## src/rtl/mem_access_stage.sv

```systemverilog
// mem_access_stage
// ----------------
// Memory-access pipeline stage between the execute stage and a DEPTH-word
// data memory with a one-cycle registered read port.
//   * ALU ops pass straight through to writeback (1 op/cycle).
//   * Stores drive the memory write port for one cycle (1 op/cycle).
//   * Loads issue the read address, wait for the registered read, and then
//     hand the data to writeback (two bubble cycles).
//   * Misaligned, out-of-range or load+store ops are dropped and raise a
//     sticky fault that records the first offending address.
//   * Completed loads and stores are counted with a saturating counter.
//
// Ports:
//   clk, rst                  clock, synchronous active-high reset
//   ex_valid / ex_ready       execute-stage handshake (ready only in IDLE)
//   ex_is_load, ex_is_store   op type
//   ex_alu_result             byte address (mem ops) or result (ALU ops)
//   ex_store_data             store data
//   ex_rd, ex_reg_we          destination register and its write enable
//   mem_wr_addr, mem_reg_wr,
//   mem_wr_din                memory write port
//   mem_rd_addr, mem_rd_dat   memory read port (data one edge after addr)
//   wb_valid, wb_rd, wb_data,
//   wb_reg_we                 writeback payload, wb_valid is a 1-cycle pulse
//   fault, fault_addr         sticky illegal-access flag and first address
//   mem_op_count              saturating count of completed loads/stores
module mem_access_stage #(
  parameter int DATA_W = 32,
  parameter int AW     = 5,
  parameter int DEPTH  = 16
) (
  input  logic              clk,
  input  logic              rst,
  input  logic              ex_valid,
  output logic              ex_ready,
  input  logic              ex_is_load,
  input  logic              ex_is_store,
  input  logic [DATA_W-1:0] ex_alu_result,
  input  logic [DATA_W-1:0] ex_store_data,
  input  logic [4:0]        ex_rd,
  input  logic              ex_reg_we,
  output logic [AW-1:0]     mem_wr_addr,
  output logic [AW-1:0]     mem_rd_addr,
  output logic              mem_reg_wr,
  output logic [DATA_W-1:0] mem_wr_din,
  input  logic [DATA_W-1:0] mem_rd_dat,
  output logic              wb_valid,
  output logic [4:0]        wb_rd,
  output logic [DATA_W-1:0] wb_data,
  output logic              wb_reg_we,
  output logic              fault,
  output logic [DATA_W-1:0] fault_addr,
  output logic [15:0]       mem_op_count
);

  typedef enum logic [1:0] {
    IDLE       = 2'd0,
    LD_ISSUE   = 2'd1,
    LD_CAPTURE = 2'd2
  } state_t;

  state_t state_q, state_d;

  // Destination of an in-flight load; kept apart from wb_rd/wb_reg_we so the
  // writeback outputs keep their previous values during the load bubbles.
  logic [4:0] ld_rd_q, ld_rd_d;
  logic       ld_we_q, ld_we_d;

  logic [AW-1:0]     mem_wr_addr_d, mem_rd_addr_d;
  logic              mem_reg_wr_d;
  logic [DATA_W-1:0] mem_wr_din_d;
  logic              wb_valid_d;
  logic [4:0]        wb_rd_d;
  logic [DATA_W-1:0] wb_data_d;
  logic              wb_reg_we_d;
  logic              fault_d;
  logic [DATA_W-1:0] fault_addr_d;
  logic [15:0]       mem_op_count_d;

  logic          accept;
  logic          is_mem;
  logic          illegal;
  logic [AW-1:0] word_index;
  logic [15:0]   count_inc;

  // ex_ready is a direct decode of the state register, so it is 1 out of
  // reset even though every other output resets to 0.
  assign ex_ready   = (state_q == IDLE);
  assign accept     = ex_valid && ex_ready;
  assign is_mem     = ex_is_load || ex_is_store;
  assign word_index = ex_alu_result[AW+1:2];
  assign illegal    = (ex_is_load && ex_is_store)
                   || (is_mem && (ex_alu_result[1:0] != 2'b00))
                   || (is_mem && (ex_alu_result >= DATA_W'(4 * DEPTH)));
  assign count_inc  = (mem_op_count == 16'hFFFF) ? mem_op_count
                                                 : mem_op_count + 16'd1;

  always_comb begin
    // NOTE: every signal gets a default before the case so no path leaves
    // one unassigned; that is what keeps this block free of latches.
    state_d        = state_q;
    ld_rd_d        = ld_rd_q;
    ld_we_d        = ld_we_q;
    mem_wr_addr_d  = mem_wr_addr;
    mem_rd_addr_d  = mem_rd_addr;
    mem_reg_wr_d   = 1'b0;
    mem_wr_din_d   = mem_wr_din;
    wb_valid_d     = 1'b0;
    wb_rd_d        = wb_rd;
    wb_data_d      = wb_data;
    wb_reg_we_d    = wb_reg_we;
    fault_d        = fault;
    fault_addr_d   = fault_addr;
    mem_op_count_d = mem_op_count;

    unique case (state_q)
      IDLE: begin
        if (accept) begin
          if (illegal) begin
            fault_d = 1'b1;
            if (!fault) fault_addr_d = ex_alu_result;
          end else if (ex_is_load) begin
            mem_rd_addr_d = word_index;
            ld_rd_d       = ex_rd;
            ld_we_d       = ex_reg_we && (ex_rd != 5'd0);
            state_d       = LD_ISSUE;
          end else if (ex_is_store) begin
            mem_reg_wr_d   = 1'b1;
            mem_wr_addr_d  = word_index;
            mem_wr_din_d   = ex_store_data;
            mem_op_count_d = count_inc;
          end else begin
            wb_valid_d  = 1'b1;
            wb_data_d   = ex_alu_result;
            wb_rd_d     = ex_rd;
            wb_reg_we_d = ex_reg_we && (ex_rd != 5'd0);
          end
        end
      end
      // Memory samples mem_rd_addr on this edge.
      LD_ISSUE: state_d = LD_CAPTURE;
      LD_CAPTURE: begin
        wb_valid_d     = 1'b1;
        wb_data_d      = mem_rd_dat;
        wb_rd_d        = ld_rd_q;
        wb_reg_we_d    = ld_we_q;
        mem_op_count_d = count_inc;
        state_d        = IDLE;
      end
      default: state_d = IDLE;
    endcase
  end

  // NOTE: state registers use non-blocking assignments so every flop samples
  // the pre-edge values computed above, independent of statement order.
  always_ff @(posedge clk) begin
    if (rst) begin
      state_q      <= IDLE;
      ld_rd_q      <= '0;
      ld_we_q      <= 1'b0;
      mem_wr_addr  <= '0;
      mem_rd_addr  <= '0;
      mem_reg_wr   <= 1'b0;
      mem_wr_din   <= '0;
      wb_valid     <= 1'b0;
      wb_rd        <= '0;
      wb_data      <= '0;
      wb_reg_we    <= 1'b0;
      fault        <= 1'b0;
      fault_addr   <= '0;
      mem_op_count <= '0;
    end else begin
      state_q      <= state_d;
      ld_rd_q      <= ld_rd_d;
      ld_we_q      <= ld_we_d;
      mem_wr_addr  <= mem_wr_addr_d;
      mem_rd_addr  <= mem_rd_addr_d;
      mem_reg_wr   <= mem_reg_wr_d;
      mem_wr_din   <= mem_wr_din_d;
      wb_valid     <= wb_valid_d;
      wb_rd        <= wb_rd_d;
      wb_data      <= wb_data_d;
      wb_reg_we    <= wb_reg_we_d;
      fault        <= fault_d;
      fault_addr   <= fault_addr_d;
      mem_op_count <= mem_op_count_d;
    end
  end

endmodule
```

## config.mk

```make
export PLATFORM = ihp-sg13g2
export DESIGN_NAME = mem_access_stage
export DESIGN_NICKNAME = d
export VERILOG_FILES = /design/src/rtl/mem_access_stage.sv
export SDC_FILE = /design/constraint.sdc
export NUM_CORES = 1
export LEC_CHECK = 0
export BUFFER_PORTS_ARGS = -buffer_cell sg13g2_buf_2
export CORE_ASPECT_RATIO = 1.4
export CORE_UTILIZATION = 40
export CTS_CLUSTER_DIAMETER = 50
export CTS_CLUSTER_SIZE = 8
export DETAILED_ROUTE_END_ITERATION = 10
export PLACE_DENSITY = 0.66
export SETUP_SLACK_MARGIN = 0.1
export SLEW_MARGIN = 10
export SYNTH_ARGS = -nofsm -noshare
export SYNTH_HDL_FRONTEND = slang
export SYNTH_SLANG_ARGS = --single-unit
```

## constraint.sdc

```tcl
create_clock -name clk -period 2.8 [get_ports clk]
set_input_delay 0.42 -clock clk [delete_from_list [all_inputs] [get_ports clk]]
set_output_delay 0.42 -clock clk [all_outputs]
set_load 0.1 [all_outputs]
```

==> run metrics, run 1 <==
max-slew violations=0; Largest delay share family, worst path=simple AND/OR/NAND/NOR gates; final setup fails=0; compound-gate portion of the synthesized area=between 10% and 20%; status=finished with violations; Final Power=approximately 5.6 mW; RSZ-0062 raised after global routing=no; simple-gate area share of the yosys netlist=24.23%; Die X=between 150 and 200 um; Initial Util=~41%; worst slack at placement=a little under 0.6 ns; Die Y=239.0 um; CTS tree=done; iteration count of the initial detailed-routing pass=4; Lkg Pwr=slightly below 900 nW; failing checks=max-fanout violations; Worst path max stage delay=~0.28 ns; # IOs=239; Synth cell types=28; crit path to=mem_wr_addr[3]$_SDFFE_PP0P_; largest family of logic cells by synthesized area=simple AND/OR/NAND/NOR gates; Worst Hold Class=primary input to flop; clock slew at reported path FFs=~0.03 ns; sw frac=a little under a fifth; Final #Nets=between 1000 and 1500; area grow syn2layout=40.12%; cts bufs inserted=49; CP cell instances=buf_2 -> nor4_2 -> nand4_1 -> nor4_2 -> buf_1 -> buf_1 -> buf_1 -> nand2_1 -> a21oi_1; initial antenna violation count=0; WP data required=slightly above 3 ns; post-synthesis sequential area ratio=between 50% and 60%; Worst Reg-to-Reg Cells=8; most used routing layer=Metal2; post-route setup TNS=0 ns; Max Freq=551.2 MHz; worst ir drop on vdd=5.771 mV; Syn Area/Cell=about 17 um^2; Setup CP Type=primary input to flop; XOR/XNOR share of the synthesized area=less than 1%; RR Endpoint=fault_addr[2]$_SDFFE_PP0P_; synthesized flop and latch total=139; Metal3 usage=about 14%; antenna fix cells=0; Final GP Congestion=~0.57; final setup margin=0.9858 ns; Hold Vio Cnt, Final=0; slowest CP cell=nand4_1; GRT Metal2 Usage=23.76%; # Post-CTS Setup Buffers=0; slew of the pin with the lowest slew margin=approximately 0.45 ns; normalized max-slew margin=about 82%; Crit path depth=9; Clock Tree Root=buf_8; drt drc=0; startpoint types=primary input; DIE AREA=0.04320 mm^2; GRT Resource Usage Total=a little under a tenth; pins over their fanout limit=1; Logic pwr share=around 6.8%; min Tclk post-route=between 1.5 and 2 ns; Ys Warns=1; Resized cells post-CTS=0; CP Launch Point=ex_alu_result[27]; vias per cell=about 5.3; I/O Buffers=238; # Max-Cap Violations=0; Starting DRT DRC Count=between 300 and 400; # clock sinks=139; largest net degree at the start of global routing=17; CP max FO=8; number of global-route vias before repair=roughly 6500; routed vias=a little over 6000; WL per Instance=roughly 26 um; mux share of post-synthesis cell area=0%; CP Capture Type=flop; Internal=4.553 mW; Syn Inst Count=692; Net Sw Power=1.021 mW; Core Area=0.02914 mm^2; layout cell share with drive strength beyond 1=a little over a quarter; Detail Route Antenna Nets=0; worst r2r src=state_q[1]$_SDFFE_PP0P_; Syn Std Cell Area=between 0.01 and 0.015 mm^2; R2R Setup Slk=between 1 and 1.5 ns; CTS hold repair buffers=0; buffers and inverters on the worst path=4; Clock Power Share=roughly 44%; register share of total power=49.5%; HPWL Detailed=24110 um; gr ovfl total=0; first-pass GRT wire length=45830 um; CTS H-tree depth=5; PwrDens=about 330 mW/mm^2; clock latency on the worst-skew pair=0.36 ns; Routed WL=between 30000 and 40000 um; CTS Buffer Depth=3; clock skew=a little under 0.008 ns; CP Data Arrival Time=around 2.1 ns; Rows=between 50 and 60; final cycle utilization of the critical path=64.79%; TAP cells=0; Top cell by count, worst path=buf_1; Metal4 usage=0.1135%
[worst register-to-register path, stage delays in order, from the launching register on]
cell	delay, ns
dfrbpq_1	0.20
nor2_1	0.16
nand2_2	0.13
nor4_1	0.40
buf_1	0.23
buf_4	0.15
buf_1	0.16
nand2b_1	0.11
a21oi_1	0.06
[cell usage in the layout (no fill, tap or decap), drive strengths merged]
cell type    n
a22oi        7
inv         21
nor2b       11
buf        363
nand4        6
and4         6
o21ai        5
xnor2        3
xor2         5
and2        33
nor2        43
tiehi      139
nand2b      47
or3          4
nor4        11
a21oi       92
nor3        36
and3         1
a221oi      38
nand2      127
dfrbpq     139
nand3        6
or4          1
[power groups by stage]
stage | Combinational, mW | Clock, mW | Sequential [mW]
2_1_floorplan | 0.100 | 0 | 2.92
3_3_place_gp | 0.375 | 0 | 2.78
3_5_place_dp | 0.375 | 0 | 2.78
4_1_cts | 0.376 | 2.47 | 2.76
5_1_grt | 0.404 | 2.58 | 2.76
6_report | 0.377 | 2.44 | 2.76
[cells by family after synthesis]
group	count (synthesis)
AOI/OAI and AO/OA	142
xor gates and xnor gates	8
buffers and inverters	70
DFF	139
other	1
and+or+nand+nor	332
[per-stage QoR]
step	util, %	area, um^2	hold WS, ns	instances
6_report	57.20	16670	0.2238	1144
5_1_grt	57.20	16670	0.1851	1144
4_1_cts	57.20	16670	0.2063	1144
3_5_place_dp	51.83	15100	0.2707	1084
3_3_place_gp	51.83	15100	0.2701	1084
2_1_floorplan	-	12890	0.2629	830
[cell type report]
type / instances / area (um^2)
Inverter: 10 / 54.43
Timing Repair Buffer: 314 / 2723
Fill cell: 1637 / 12470
Clock buffer: 49 / 1504
Tie cell: 139 / 1009
Multi-Input combinational cell: 482 / 4505
Clock inverter: 11 / 59.88
Sequential cell: 139 / 6809
[flip-flops by register name, indices dropped and copies added, names as in the netlist, 2 cells and up]
register / cells
fault_addr: 32
ld_rd_q: 5
mem_op_count: 16
mem_rd_addr: 5
mem_wr_addr: 5
mem_wr_din: 32
state_q: 2
wb_data: 32
wb_rd: 5
[synth_stat cells (all sizes together)]
cell type / count / area [um^2]
nor2b: 11 / 99.79
nand3: 6 / 54.43
dfrbpq: 139 / 6809
and4: 6 / 87.09
nand4: 6 / 65.32
nand2: 127 / 925.3
a21oi: 92 / 834.6
and3: 1 / 12.70
a221oi: 38 / 551.6
xor2: 5 / 72.58
nor2: 43 / 312.1
nor4: 11 / 206.8
a22oi: 7 / 75.94
nor3: 36 / 326.6
nand2b: 47 / 426.4
buf: 60 / 517.1
and2: 33 / 299.4
tiehi: 1 / 7.258
or4: 1 / 14.52
xnor2: 3 / 43.55
o21ai: 5 / 45.36
or3: 4 / 50.80
inv: 10 / 54.43
[worst min-delay path by stage]
stage	startpoint	endpoint	cells after the start
finish	ex_store_data[27]	mem_wr_din[27]$_SDFFE_PP0P_	3
global route	ex_store_data[27]	mem_wr_din[27]$_SDFFE_PP0P_	3
CTS	ex_store_data[27]	mem_wr_din[27]$_SDFFE_PP0P_	3
detailed placement	mem_rd_addr[4]$_SDFFE_PP0P_	mem_rd_addr[4]$_SDFFE_PP0P_	2
global placement	mem_rd_addr[4]$_SDFFE_PP0P_	mem_rd_addr[4]$_SDFFE_PP0P_	2
floorplan	state_q[0]$_SDFFE_PP0P_	wb_valid$_SDFF_PP0_	1
[layer usage]
| metal | part of all wire (%) | wire length, um |
|---|---|---|
| Metal2 | 54 | 16300 |
| Metal3 | 44 | 13360 |
| Metal4 | 1.9 | 560 |
| Metal5 | 0.017 | 5 |
Note: power is estimated with default switching activity, not from simulation.
==> run 2, diff against run 1 <==
PLACE_DENSITY = 0.69   (was 0.66)
clock period = 1.55 ns   (was 2.8 ns; I/O delays follow)
==> run metrics, run 2 (synthesized netlist as in run 1, its figures left out) <==
crit path to=mem_op_count[1]$_SDFFE_PP0P_; CTS H-tree depth=5 (unchanged); most frequent cells in the layout=buf_2, tiehi, dfrbpq_1; HPWL Detailed=24650 um (+2.2%); placed cell area=0.01574 mm^2 (+4.2%); buffers and inverters on the worst path=2 (-2); # clock sinks=139 (unchanged); most used routing layer=Metal2; normalized max-slew margin=89.06% (+7.1 points); Worst path max stage delay=0.24 ns (-0.04 ns); Core Area=0.02914 mm^2 (unchanged); Clock Tree Root=buf_8; routed vias=6264 (+3.2%); GRT Resource Usage Total=9.584% (+0.25 points); Largest regs=fault_addr: 32 flops, mem_wr_din: 32 flops, wb_data: 32 flops; Die Y=239.0 um (unchanged); Die X=180.7 um (unchanged); worst ir drop on vdd=18.88 mV (+230%); Final Instance Count excl. Fillers=1198 (+4.7%); Routed WL=30910 um (+2.3%); R2R Setup Slk=0.22 ns (-0.86 ns); Min Hold Slack=0.04170 ns (-0.1821 ns); Clock Power Share=43.6% (-0.2 points); final setup margin=0.2226 ns (-0.7632 ns); max-slew violations=0 (unchanged); # IOs=239 (unchanged); wl on Metal2=16700 um (+2.5%); I/O Buffers=238 (unchanged); number of global-route vias before repair=6589 (+1.3%); # Post-CTS Setup Buffers=0 (unchanged); vias per cell=5.229 (-1.5%); Lkg Pwr=840.1 nW (-3.5%); GRT Metal2 Usage=24.94% (+1.2 points); most common cell after layout, fill and taps aside=buf_2; Crit path depth=7 (-2); Metal3 wire length=13390 um (+0.21%); Net Sw Power=1.855 mW (+82%); # Max-Cap Violations=0 (unchanged); first-pass GRT wire length=47200 um (+3.0%); slowest CP cell=and4_2; final cycle utilization of the critical path=between 80% and 90%; gr ovfl total=0 (unchanged); CTS hold repair buffers=0 (unchanged); Hold Vio Cnt, Final=0 (unchanged); drt drc=0 (unchanged); Logic pwr share=7.1% (+0.3 points); largest net degree at the start of global routing=17 (unchanged); dpl cells=1138 (+5.0%); startpoint types=flop; min Tclk post-route=around 1.3 ns; TAP cells=0 (unchanged); RSZ-0062 raised after global routing=no; CP max FO=6 (-2); Max Freq=~750 MHz; Metal4 WL=823 um (+47%); clock latency on the worst-skew pair=0.36 ns (about the same); Detail Route Antenna Nets=0 (unchanged); CP Data Arrival Time=1.57 ns (-0.48 ns); Top cell by count, worst path=buf_1; CP Launch Point=mem_op_count[2]$_SDFFE_PP0P_; pins over their fanout limit=1 (unchanged); DIE AREA=0.04320 mm^2 (unchanged); Starting DRT DRC Count=387 (+13%); CP cell instances=and4_2 -> and3_1 -> buf_1 -> buf_1 -> a221oi_1 -> xor2_1 -> nor2b_1; Final #Nets=1296 (+4.3%); Final GP Congestion=0.5748 (+1.4%); sw frac=18.34% (+0.026 points); CTS tree=done; Initial Util=40.82% (unchanged); slew of the pin with the lowest slew margin=0.2744 ns (-0.1773 ns); Worst Reg-to-Reg Cells=7 (-1); Setup CP Type=flop to flop; antenna fix cells=0 (unchanged); Metal4 usage=0.2579% (+0.14 points); failing checks=max-fanout violations; register share of total power=49.3% (-0.2 points); clock slew at reported path FFs=0.03 ns (about the same); worst slack at placement=-0.1723 ns (-0.7692 ns); cts bufs inserted=49 (unchanged); WP data required=1.79 ns (-1.24 ns); iteration count of the initial detailed-routing pass=4 (unchanged); status=finished with violations; final setup fails=0 (unchanged); Internal=8.258 mW (+81%); initial antenna violation count=0 (unchanged); Rows=53 (unchanged); Largest delay share family, worst path=simple AND/OR/NAND/NOR gates; layout cell share with drive strength beyond 1=28.46% (+2.2 points); area grow syn2layout=45.52%; Worst Hold Class=primary input to flop; Design Area, Final=0.01731 mm^2 (+3.9%); CTS Buffer Depth=3 (unchanged); PwrDens=584.3 mW/mm^2 (+75%); WL per Instance=25.80 um (-2.3%); Metal3 usage=14.37% (-0.13 points); RR Endpoint=mem_op_count[1]$_SDFFE_PP0P_; clock skew=0.004436 ns (-0.003468 ns); CP Capture Type=flop; worst r2r src=mem_op_count[2]$_SDFFE_PP0P_
[run 2: cell types whose count changed in the layout (fill, tap and decap cells not counted), sizes merged]
| cell | previous run | this run |
|---|---|---|
| buf | 363 | 417 |
[run 2: power groups by stage]
stage,Sequential (mW),Clock (mW),Combinational (mW)
6_report,4.98,4.41,0.721
5_1_grt,4.99,4.65,0.773
4_1_cts,4.98,4.46,0.720
3_5_place_dp,5.02,0,0.717
3_3_place_gp,5.02,0,0.714
2_1_floorplan,5.28,0,0.181
[run 2: layer usage]
layer / vias up / share of wire (%)
Metal1: 3364 / -
Metal2: 2799 / 54
Metal3: 101 / 43
Metal4: 0 / 2.7
Metal5: - / 0
[run 2: worst reg2reg max path, stage by stage, from the launching register on]
cell      delay, ns
dfrbpq_2       0.21
and4_2         0.24
and3_1         0.15
buf_1          0.14
buf_1          0.15
a221oi_1       0.11
xor2_1         0.10
nor2b_1        0.11
[run 2: cell type report]
cell class / instances / area, um^2
Clock buffer: 49 / 1504
Clock inverter: 11 / 59.88
Fill cell: 1604 / 11830
Inverter: 10 / 54.43
Multi-Input combinational cell: 482 / 4511
Sequential cell: 139 / 6824
Tie cell: 139 / 1009
Timing Repair Buffer: 368 / 3346
[run 2: worst min path at each step]
stage                                startpoint                          end  cells past startpoint
floorplan               state_q[0]$_SDFFE_PP0P_          wb_valid$_SDFF_PP0_                      1
global placement    mem_wr_addr[4]$_SDFFE_PP0P_  mem_wr_addr[4]$_SDFFE_PP0P_                      2
detailed placement  mem_wr_addr[4]$_SDFFE_PP0P_  mem_wr_addr[4]$_SDFFE_PP0P_                      2
CTS                           ex_store_data[21]  mem_wr_din[21]$_SDFFE_PP0P_                      3
global route                  ex_store_data[10]  mem_wr_din[10]$_SDFFE_PP0P_                      3
finish                        ex_store_data[21]  mem_wr_din[21]$_SDFFE_PP0P_                      3
[run 2: repair_timing]
action                                  4_1_cts  5_1_grt
hold endpoints to repair                      0        0
resized for setup                             0        1
endpoints found under the setup margin        0        2
[run 2: metrics by stage]
step | total power, mW | setup TNS, ns | utilization [%]
3_3_place_gp | 5.736 | -3.251 | 54.00
4_1_cts | 10.17 | 0 | 59.39
3_5_place_dp | 5.741 | -4.978 | 54.03
6_report | 10.11 | 0 | 59.40
2_1_floorplan | 5.464 | -0.004972 | -
5_1_grt | 10.41 | 0 | 59.40
==> run 3, diff against run 2 <==
CELL_PAD_IN_SITES_DETAIL_PLACEMENT = 1   (was not set)
CELL_PAD_IN_SITES_GLOBAL_PLACEMENT = 1   (was not set)
CORE_UTILIZATION = 36   (was 40)
PLACE_DENSITY = not set   (was 0.69)
PLACE_DENSITY_LB_ADDON = 0.1   (was not set)
==> run metrics, run 3 (synthesized netlist as in run 1, its figures left out) <==
Final #Nets=1317 (+1.6%); clock slew at reported path FFs=0.03 ns (about the same); TAP cells=0 (unchanged); CP Capture Type=flop; Die Y=250.1 um (+4.6%); Final GP Congestion=0.5787 (+0.68%); routed vias=6310 (+0.73%); Max Freq=732.6 MHz (-2.8%); Internal=8.299 mW (+0.51%); clock latency on the worst-skew pair=0.38 ns (+0.02 ns); Core Area=0.03241 mm^2 (+11%); Rows=56 (+5.7%); Logic pwr share=7.7% (+0.6 points); iteration count of the initial detailed-routing pass=4 (unchanged); Worst Hold Class=primary input to flop; first-pass GRT wire length=49950 um (+5.8%); WL per Instance=27.40 um (+6.2%); antenna fix cells=0 (unchanged); status=finished with violations; R2R Setup Slk=0.22 ns (about the same); CP max FO=8 (+2); worst slack at placement=-0.2281 ns (-0.05583 ns); CTS Buffer Depth=3 (unchanged); max-slew violations=0 (unchanged); slew of the pin with the lowest slew margin=0.2634 ns (-0.01102 ns); most frequent cells in the layout=buf_2, tiehi, dfrbpq_1; Largest regs=fault_addr: 32 flops, mem_wr_din: 32 flops, wb_data: 32 flops; # Max-Cap Violations=0 (unchanged); min Tclk post-route=1.365 ns (+0.03768 ns); # IOs=239 (unchanged); sw frac=18.34% (about the same); largest net degree at the start of global routing=17 (unchanged); gr ovfl total=0 (unchanged); Initial Util=36.69% (-4.1 points); Worst Reg-to-Reg Cells=7 (unchanged); worst ir drop on vdd=10.74 mV (-43%); number of global-route vias before repair=6724 (+2.0%); Clock Tree Root=buf_8; # clock sinks=139 (unchanged); layout cell share with drive strength beyond 1=27.81% (-0.65 points); Setup CP Type=primary input to flop; post-route setup TNS=0 ns (unchanged); RR Endpoint=mem_op_count[3]$_SDFFE_PP0P_; hold depth=3 (unchanged); HPWL Detailed=26970 um (+9.4%); hold path endpoint=mem_wr_din[25]$_SDFFE_PP0P_; final setup fails=0 (unchanged); RSZ-0062 raised after global routing=yes; Routed WL=33400 um (+8.0%); Net Sw Power=1.865 mW (+0.53%); CTS tree=done; drt drc=0 (unchanged); Hold Crit Start=ex_store_data[25]; DIE AREA=0.04717 mm^2 (+9.2%); Hold Vio Cnt, Final=0 (unchanged); register share of total power=49.1% (-0.2 points); Design Area, Final=0.01766 mm^2 (+2.0%); vias per cell=5.176 (-1.0%); PwrDens=575.7 mW/mm^2 (-1.5%); Starting DRT DRC Count=386 (-0.26%); WP data required=1.79 ns (about the same); Finished Core Util=54.47% (-4.9 points); Clock Power Share=43.3% (-0.3 points); Lkg Pwr=915.0 nW (+8.9%); CTS H-tree depth=5 (unchanged); final setup margin=0.1849 ns (-0.03768 ns); Die X=188.6 um (+4.4%); initial antenna violation count=0 (unchanged); cts bufs inserted=49 (unchanged); worst r2r src=state_q[0]$_SDFFE_PP0P_; most common cell after layout, fill and taps aside=buf_2; I/O Buffers=238 (unchanged); placed cell area=0.01585 mm^2 (+0.66%); normalized max-slew margin=89.50% (+0.44 points); final cycle utilization of the critical path=88.07% (+2.4 points); startpoint types=primary input; pins over their fanout limit=1 (unchanged); GRT Resource Usage Total=9.435% (-0.15 points); clock skew=0.02254 ns (+0.01810 ns); Detail Route Antenna Nets=0 (unchanged); failing checks=max-fanout violations; area grow syn2layout=48.45%; CP Data Arrival Time=1.60 ns (+0.03 ns)
==> run 3: repair_timing <==
| item | in CTS | in global routing |
|---|---|---|
| hold buffers | 2 | 10 |
| hold endpoints to repair | 2 | 10 |
| gates resized for setup | 0 | 2 |
| endpoints found under the setup margin | 0 | 6 |
| setup buffers | 0 | 6 |
==> run 3: cell type report <==
cell class	instances	area, um^2
clock buffer	49	1504
sequential	139	6824
timing repair buffer	389	3689
tie	139	1009
multi-input combinational	482	4516
fill	2248	14760
clock inverter	11	59.88
inverter	10	54.43
==> run 3: power groups by stage <==
stage | Sequential, mW | Combinational [mW] | Clock [mW]
floorplan | 5.28 | 0.181 | 0
global placement | 5.02 | 0.751 | 0
detailed placement | 5.03 | 0.754 | 0
CTS | 4.99 | 0.760 | 4.47
global route | 4.99 | 0.830 | 4.66
finish | 4.99 | 0.778 | 4.40
==> run 3: worst max path at each step <==
stage | slack [ns] | cells past startpoint | from | endpoint
after floorplan | -0.002 | 8 | state_q[1]$_SDFFE_PP0P_ | mem_op_count[1]$_SDFFE_PP0P_
after global placement | -0.20 | 9 | ex_alu_result[8] | mem_op_count[3]$_SDFFE_PP0P_
after detailed placement | -0.23 | 9 | ex_alu_result[8] | mem_op_count[3]$_SDFFE_PP0P_
after CTS | 0.17 | 9 | ex_alu_result[8] | mem_op_count[3]$_SDFFE_PP0P_
after global routing | 0.08 | 10 | ex_alu_result[13] | mem_op_count[13]$_SDFFE_PP0P_
final | 0.18 | 10 | ex_alu_result[13] | mem_op_count[13]$_SDFFE_PP0P_
==> run 3: worst max-delay path, cell delays in order <==
cell,delay (ns)
buf_2,0.07
nor4_2,0.22
nand4_1,0.19
buf_4,0.13
buf_1,0.08
nor4_2,0.20
o21ai_1,0.15
buf_4,0.13
or3_1,0.13
a21oi_1,0.08
==> run 3: stage by stage <==
step	cells	hold WS, ns	total power [mW]
finish	1219	0.03346	10.17
floorplan	830	0.2751	5.464
global placement	1141	0.2632	5.775
detailed placement	1141	0.2648	5.780
global route	1219	0.0007738	10.48
CTS	1203	0.0003672	10.22
==> run 3: routing by layer <==
| metal | GRT usage, % | up-vias | wire, um |
|---|---|---|---|
| Metal2 | 25.22 | 2844 | 18670 |
| Metal4 | 0.04796 | 0 | 477 |
| Metal1 | - | 3405 | - |
| Metal5 | 0 | - | 0 |
| Metal3 | 13.86 | 61 | 14250 |
